[src/rtl/imem_loader_pkg.sv]
// Shared constants and state encoding for the instruction-memory loader.
// Lane/word widths are fixed by the 32-bit instruction word.
package imem_loader_pkg;

  localparam int IMEM_DEPTH = 64;
  localparam int WORD_W     = 32;
  localparam int BYTE_W     = 8;
  localparam int LANES      = WORD_W / BYTE_W;
  localparam int LEN_W      = 7;

  typedef enum logic [1:0] {
    ST_IDLE  = 2'd0,
    ST_RECV  = 2'd1,
    ST_WRITE = 2'd2,
    ST_DONE  = 2'd3
  } state_t;

endpackage

[src/rtl/imem_byte_packer.sv]
// Packs a little-endian byte stream into a 32-bit word, lane 0 first.
// full flags the shift that fills the last lane, so the FSM can leave RECV on that edge.
module imem_byte_packer
  import imem_loader_pkg::*;
(
  input  logic              clk,
  input  logic              reset,
  input  logic              shift,
  input  logic              clear,
  input  logic [BYTE_W-1:0] byte_in,
  output logic [WORD_W-1:0] word,
  output logic              full
);

  logic [1:0]        cnt_reg;
  logic [BYTE_W-1:0] lane_reg [LANES];

  always_ff @(posedge clk or posedge reset) begin
    if (reset) begin
      cnt_reg <= 2'd0;
    end else if (clear) begin
      cnt_reg <= 2'd0;
    end else if (shift) begin
      cnt_reg <= cnt_reg + 2'd1;
    end
  end

  // Each lane owns its own register so no two processes drive the same bits.
  genvar gi;
  generate
    for (gi = 0; gi < LANES; gi++) begin : g_lane
      always_ff @(posedge clk or posedge reset) begin
        if (reset) begin
          lane_reg[gi] <= '0;
        end else if (shift && !clear && (cnt_reg == 2'(gi))) begin
          lane_reg[gi] <= byte_in;
        end
      end
      assign word[gi*BYTE_W +: BYTE_W] = lane_reg[gi];
    end
  endgenerate

  assign full = shift && !clear && (cnt_reg == 2'(LANES - 1));

endmodule

[src/rtl/imem_loader.sv]
// Boot/on-demand loader: receives bytes, packs them into words and writes
// them to instruction memory from address 0 while holding the CPU.
module imem_loader
  import imem_loader_pkg::*;
#(
  parameter int DEPTH = IMEM_DEPTH
) (
  input  logic              clk,
  input  logic              reset,
  input  logic              start,
  input  logic [LEN_W-1:0]  load_len,
  input  logic              byte_valid,
  input  logic [BYTE_W-1:0] byte_data,
  output logic              byte_ready,
  output logic              we,
  output logic [WORD_W-1:0] wa,
  output logic [WORD_W-1:0] wd,
  output logic              cpu_hold,
  output logic              done,
  output logic              err
);

  state_t            state_reg, state_next;
  logic [LEN_W-1:0]  len_reg, len_next;
  logic [LEN_W-1:0]  word_idx_reg, word_idx_next;
  logic              err_reg, err_next;
  logic              pack_shift, pack_clear, pack_full;
  logic [WORD_W-1:0] pack_word;

  imem_byte_packer u_packer (
    .clk     (clk),
    .reset   (reset),
    .shift   (pack_shift),
    .clear   (pack_clear),
    .byte_in (byte_data),
    .word    (pack_word),
    .full    (pack_full)
  );

  always_ff @(posedge clk or posedge reset) begin
    if (reset) begin
      state_reg    <= ST_IDLE;
      len_reg      <= '0;
      word_idx_reg <= '0;
      err_reg      <= 1'b0;
    end else begin
      state_reg    <= state_next;
      len_reg      <= len_next;
      word_idx_reg <= word_idx_next;
      err_reg      <= err_next;
    end
  end

  always_comb begin
    state_next    = state_reg;
    len_next      = len_reg;
    word_idx_next = word_idx_reg;
    err_next      = 1'b0;
    pack_shift    = 1'b0;
    pack_clear    = 1'b0;
    unique case (state_reg)
      ST_IDLE: begin
        if (start) begin
          if (load_len == '0) begin
            state_next = ST_DONE;
          end else if (load_len > LEN_W'(DEPTH)) begin
            err_next = 1'b1;
          end else begin
            len_next      = load_len;
            word_idx_next = '0;
            pack_clear    = 1'b1;
            state_next    = ST_RECV;
          end
        end
      end
      ST_RECV: begin
        pack_shift = byte_valid;
        if (pack_full) begin
          state_next = ST_WRITE;
        end
      end
      ST_WRITE: begin
        if (word_idx_reg == len_reg - LEN_W'(1)) begin
          state_next = ST_DONE;
        end else begin
          word_idx_next = word_idx_reg + LEN_W'(1);
          pack_clear    = 1'b1;
          state_next    = ST_RECV;
        end
      end
      ST_DONE: begin
        state_next = ST_IDLE;
      end
      default: begin
        state_next = ST_IDLE;
      end
    endcase
  end

  // Every output is decoded from registered state only.
  assign byte_ready = (state_reg == ST_RECV);
  assign we         = (state_reg == ST_WRITE);
  assign cpu_hold   = (state_reg != ST_IDLE);
  assign done       = (state_reg == ST_DONE);
  assign err        = err_reg;
  assign wa         = {{(WORD_W - LEN_W - 2){1'b0}}, word_idx_reg, 2'b00};
  assign wd         = pack_word;

endmodule

[config.mk]
export PLATFORM = asap7
export DESIGN_NAME = imem_loader
export DESIGN_NICKNAME = d
export VERILOG_FILES = /design/src/rtl/imem_loader_pkg.sv /design/src/rtl/imem_byte_packer.sv /design/src/rtl/imem_loader.sv
export SDC_FILE = /design/constraint.sdc
export NUM_CORES = 1
export LEC_CHECK = 0
export BUFFER_PORTS_ARGS = -buffer_cell BUFx4_ASAP7_75t_R
export CAP_MARGIN = 20
export CELL_PAD_IN_SITES_DETAIL_PLACEMENT = 2
export CELL_PAD_IN_SITES_GLOBAL_PLACEMENT = 2
export CORE_ASPECT_RATIO = 1.4
export CORE_MARGIN = 1.5
export CORE_UTILIZATION = 38
export CORNER = BC
export CTS_CLUSTER_SIZE = 16
export DETAILED_ROUTE_END_ITERATION = 10
export MAX_ROUTING_LAYER = M5
export PLACE_DENSITY = 0.95
export SLEW_MARGIN = 20
export SYNTH_ARGS = -nofsm -noshare
export SYNTH_HDL_FRONTEND = slang
export SYNTH_HIERARCHICAL = 1
export SYNTH_MINIMUM_KEEP_SIZE = 0
export SYNTH_SLANG_ARGS = --single-unit
[constraint.sdc]
# times in ps, capacitances in fF
create_clock -name clk -period 495 [get_ports clk]
set_input_delay 74.25 -clock clk [delete_from_list [all_inputs] [get_ports clk]]
set_output_delay 74.25 -clock clk [all_outputs]
set_load 3 [all_outputs]
-- Yosys cells after proc, flatten, opt, wreduce, memory -nomap -nowiden
Cells that the tools add are included.
- output and inout bits: 69
- input bits: 19
- logic and storage cells: 66
- flip-flop bits (word level): 51
- order comparisons: 1
- add/sub/neg operators: 3
- bitwise logic cells: 2
- muxes and demuxes: 23
- equality and inequality tests: 13
- reductions and logical operators: 15
- operators with widths (kind ; count):
    7-bit 2-to-1 mux ; 4
    2-bit 2-to-1 mux ; 7
    7-bit case mux with 2 select lines ; 1
    1-bit 2-to-1 mux ; 9
    2-bit == test (second input constant) ; 4
    2-bit inequality test (second input constant) ; 4
    2-bit case mux with 4 select lines ; 1
    7-bit by 1-bit adder with 7-bit output (second input constant) ; 1
    7-bit == test ; 1
    7-bit > comparator (second input constant) ; 1
    7-bit zero test ; 1
    7-bit by 1-bit subtractor with 7-bit output (second input constant) ; 1
    2-bit nonzero test ; 3
    1-bit logical AND ; 5
    5-bit AND reduction ; 1
    2-bit by 1-bit == test with 1-bit output (second input constant) ; 2
    2-bit zero test ; 2
    4-bit AND reduction ; 1
    3-bit inequality test (second input constant) ; 1
    3-bit AND reduction ; 1
    2-bit by 1-bit adder with 2-bit output (second input constant) ; 1
    2-bit by 1-bit inequality test with 1-bit output (second input constant) ; 1
    1-bit NOT ; 2
    1-bit case mux with 2 select lines ; 1
    1-bit zero test ; 1

-- Longest topological paths before layout
- depth in word-level cells: 10
- gate-level depth with buffers: 13
- gate-level depth less buffers: 10

-- Hierarchy
The synthesis kept the hierarchy.
- modules (own cells, without submodules) (module ; cells an instance ; area an instance (µm²) ; instances):
    imem_byte_packer ; 169 ; 24.567 ; 1
    imem_loader ; 175 ; 22.716 ; 1

-- Worst setup path before layout
No wires, ideal clock.
- kind: input to register
- start: input port load_len[5]
- end: register state_reg[0]
- path slack: 195.7 ps
- stages on the path: 11
- data required time: 480.2 ps
- data arrival time: 284.4 ps
- cell sequence: OR4x1 > OA21x2 > OR3x1 > BUFx6f > BUFx3 > NAND2x1 > INVx1 > AND4x2 > BUFx3 > INVx1 > AO22x1
- cells in the longest elaborated chain, start to end: 10
- elaborated cells between the ends (all ways): 15
- classes of those cells: order compare: 1; eq/ne: 2; mux: 7; reduce/logical: 5
- RTL lines (item ; RTL line ; source):
    start: declaration ; imem_loader.sv:11 ; input logic [LEN_W-1:0] load_len,
    7-bit > comparator ; imem_loader.sv:66 ; end else if (load_len > LEN_W'(DEPTH)) begin
    1-bit 2-to-1 mux ; imem_loader.sv:66 ;
    1-bit 2-to-1 mux * ; imem_loader.sv:64 ; if (load_len == '0) begin
    1-bit 2-to-1 mux * ; imem_loader.sv:63 ; if (start) begin
    1-bit case mux with 2 select lines * ; imem_loader.sv:61 ; unique case (state_reg)
    net pack_clear ; imem_loader.sv:27 ; logic pack_shift, pack_clear, pack_full;
    1-bit zero test * ; imem_byte_packer.sv:43 ; assign full = shift && !clear && (cnt_reg == 2'(LANES - 1));
    1-bit logical AND * (2 in a row) ; imem_byte_packer.sv:43 ;
    net pack_full ; imem_loader.sv:27 ;
    2-bit by 1-bit inequality test with 1-bit output (no source line) * ; -- ;
    3-bit AND reduction (no source line) * ; -- ;
    end signal: assignment ; imem_loader.sv:47 ; state_reg <= state_next;
    end: declaration ; imem_loader.sv:23 ; state_t state_reg, state_next;
Mark *: on every way through the listed nets, which the timed path passes. The rest lies on a longest branch. The select of a mux whose other input is x is not followed.
A chain may end at the register's enable or synchronous reset.

-- Worst setup path after layout
- start: register len_reg[0]
- end: register state_reg[1]
- cells in the longest elaborated chain, start to end: 9
- elaborated cells between the ends (all ways): 11
- classes of those cells: add/sub: 1; eq/ne: 2; mux: 4; reduce/logical: 4
- RTL lines (item ; RTL line ; source):
    start: declaration ; imem_loader.sv:24 ; logic [LEN_W-1:0] len_reg, len_next;
    start signal: assignment ; imem_loader.sv:48 ; len_reg <= len_next;
    7-bit by 1-bit subtractor with 7-bit output ; imem_loader.sv:83 ; if (word_idx_reg == len_reg - LEN_W'(1)) begin
    7-bit == test ; imem_loader.sv:83 ;
    1-bit 2-to-1 mux ; imem_loader.sv:83 ;
    1-bit case mux with 2 select lines ; imem_loader.sv:61 ;
    net pack_clear ; imem_loader.sv:27 ;
    1-bit zero test ; imem_byte_packer.sv:43 ;
    1-bit logical AND (2 in a row) ; imem_byte_packer.sv:43 ;
    net pack_full ; imem_loader.sv:27 ;
    2-bit by 1-bit inequality test with 1-bit output (no source line) ; -- ;
    3-bit AND reduction (no source line) ; -- ;
The timed path passes the listed nets, and every way through them passes these cells.

==> metrics <==
post-synthesis instance total ~340; Final Hold Fails 0; Post-DP HPWL 952.9 um; initial drt markers 98; first-pass GRT wire length 1.784 mm; Die Y 16.20 um; Mapped Avg Cell Area roughly 0.14 um2; Final period util 74.25%; outcome completed; IO Port Bufs 62; Routed Wire Length 1.182 mm; CTS Buffer Depth 2; Final ANT Viol Nets 0; Initial Util 38.83%; Reg power frac a little under two fifths; area delta synth->final 17.88%; clock-pin slew on the worst setup and hold paths just over 20 ps; number of diodes 0; Worst Tran Pin Value 217.0 ps; Tightest Hold Check Type flop to flop; Num CTS Buffers 5; max cap viols 0; H-tree depth 2; Core Region approximately 120 um2; library cells used by synthesis 40; switching part of the total 40.67%; DRC 0; max_slew headroom about a third; Via density 6.414; sequential share of the synthesized area 40.89%; First-pass DRT Iterations 4; fmax 2721 MHz; NetSw 353.9 uW; CP endpoint kind flop; Hold Buf Count CTS 0; startpoint types flop; Comb power frac 53.0%; gr ovfl total 0; Root Buffer BUFx4; gpl congestion ~0.55; setup violators final 0; crit-path max cell delay 65 ps; die footprint 201.3 um2; RSZ-0062 raised after global routing no; Max FO, Critical Path 26; largest net degree at the start of global routing 35; Die X 12.43 um; Tot GR Track Use just over 9%; boundary pin count 88; Final Max Tran Viols 0; Crit Path Class flop to flop; Critical-path top delay cell DFFASRHQNx1; setup_tns 0 ps; Arr. time, crit path 399 ps; Clock power frac 8.9%; pwr dens 15610 nW/um2; final net count ~450; vias in the first global route about 3300; filler-free cell count of the finished design 531; Resize count post-CTS 0; Int Power 516.2 uW; top cells by area, synth DFFASRHQNx1, OA21x2, OR5x1, BUFx2, INVx1; worst ir drop on vdd a little over 3000 uV; fraction of layout cells with a size suffix above 1 around a third; drt wl/cell around 2.2 um; clock latency on the worst-skew pair 44 ps; Period minus WS final 367.5 ps; LEAKAGE 0.02686 uW; number of core rows 48; Post-Syn Area 47.28 um2; flip-flop count of the largest register after layout 32; Yosys top cell by area DFFASRHQNx1; cells along the critical path AND4x2, AND3x1, XOR2x1, AO31x2, NAND2x1, INVx1, AND4x2, INVx1, OA21x2, OAI22x1; post-synthesis register bit count 51; Post-CTS Setup Bufs 0; Synth top area share 40.89%; Final Skew 2.868 ps; placed cells 524; # clock sinks 51; YS warnings 33; vias 3406; CTS tree done; required time worst endpoint 527 ps
## power by group through the flow
stage                     logic, uW  clock network (uW)  registers (uW)
after floorplan                 409                   0             290
after global placement          455                   0             332
after detailed placement        463                   0             337
after CTS                       465                78.6             332
after global routing            481                82.6             336
final                           461                77.2             332
## layer usage
layer  global-route usage [%]  vias to the layer above  wire [um]
M5                      2.421                        0         53
M2                      13.65                     1908        409
M1                          -                     1262          -
M4                      2.147                       42         79
M7                          -                        -          0
M3                      15.82                      194        639
M6                          -                        0          0
## worst paths after layout
path,slack [ps],start,cells past startpoint,to
min in group asynchronous,57,reset,2,word_idx_reg[4]
worst min register to register,40,u_packer/word[5],1,u_packer/word[5]
max in group asynchronous,373,reset,2,u_packer/word[26]
worst min-delay path,40,u_packer/word[5],1,u_packer/word[5]
worst max-delay path,127,len_reg[0],10,state_reg[1]
worst max register to register,127,len_reg[0],10,state_reg[1]
## cell families (layout without fill, tap and decap cells)
| group | Yosys count | after routing | synth area share (%) |
|---|---|---|---|
| buffers and inverters | 113 | 131 | 15.66 |
| and+or+nand+nor | 99 | 99 | 21.92 |
| AOI/OAI and AO/OA | 65 | 65 | 16.74 |
| DFF | 51 | 51 | 40.89 |
| xor gates and xnor gates | 13 | 13 | 4.502 |
| other | 3 | 76 | 0.2775 |
## synth_stat cells (all sizes together)
library cell  number
AND2               6
AND3              11
AND4               8
AND5              15
AO21               7
AO211              5
AO22               2
AO221              1
AO31               2
AOI21              9
BUF               52
DFFASRHQN         51
INV               61
NAND2              9
NOR2               8
NOR3               4
OA21              33
OA211              3
OA31               1
OAI21              1
OAI22              1
OR2                2
OR3                7
OR4                4
OR5               25
TIEHI              2
TIELO              1
XNOR2             10
XOR2               3
## layout by cell type (no fill, tap or decap), types with 9 or more instances in the layout
master	instances
OR5x1	25
OA21x2	33
AND5x1	15
TIELOx1	25
BUFx4	67
TIEHIx1	51
INVx1	57
AND3x1	11
AOI21x1	9
DFFASRHQNx1	51
NAND2x1	9
## metrics by stage
| step | setup slack (ps) | total power, uW | util (%) | hold slack [ps] | area [um2] |
|---|---|---|---|---|---|
| after floorplan | 195.7 | 699.4 | - | 38.16 | 50.48 |
| after global placement | 143.5 | 787.1 | 45.22 | 39.86 | 55.07 |
| after detailed placement | 134.5 | 800.2 | 45.22 | 40.09 | 55.07 |
| after CTS | 132.2 | 875.4 | 45.77 | 40.22 | 55.74 |
| after global routing | 116.3 | 900.5 | 45.77 | 41.34 | 55.74 |
| final | 127.5 | 870.1 | 45.77 | 39.68 | 55.74 |
## final cells by class
cell class / count / area [um2]
multi-input combinational: 177 / 20.41
tap: 96 / 2.799
inverter: 61 / 2.785
tie: 76 / 3.324
fill: 780 / 66.03
timing repair buffer: 63 / 6.415
clock inverter: 2 / 0.1604
clock buffer: 5 / 0.5103
sequential: 51 / 19.33
## critical path, delay by kind of cell (launching register included)
family,cells,cell delay [ps]
buffers and inverters,2,63
flip-flops,1,65
XOR/XNOR,1,27
AND/OR/NAND/NOR,4,143
AO/OA/AOI/OAI,3,52
Note: power is estimated with default switching activity, not from simulation.
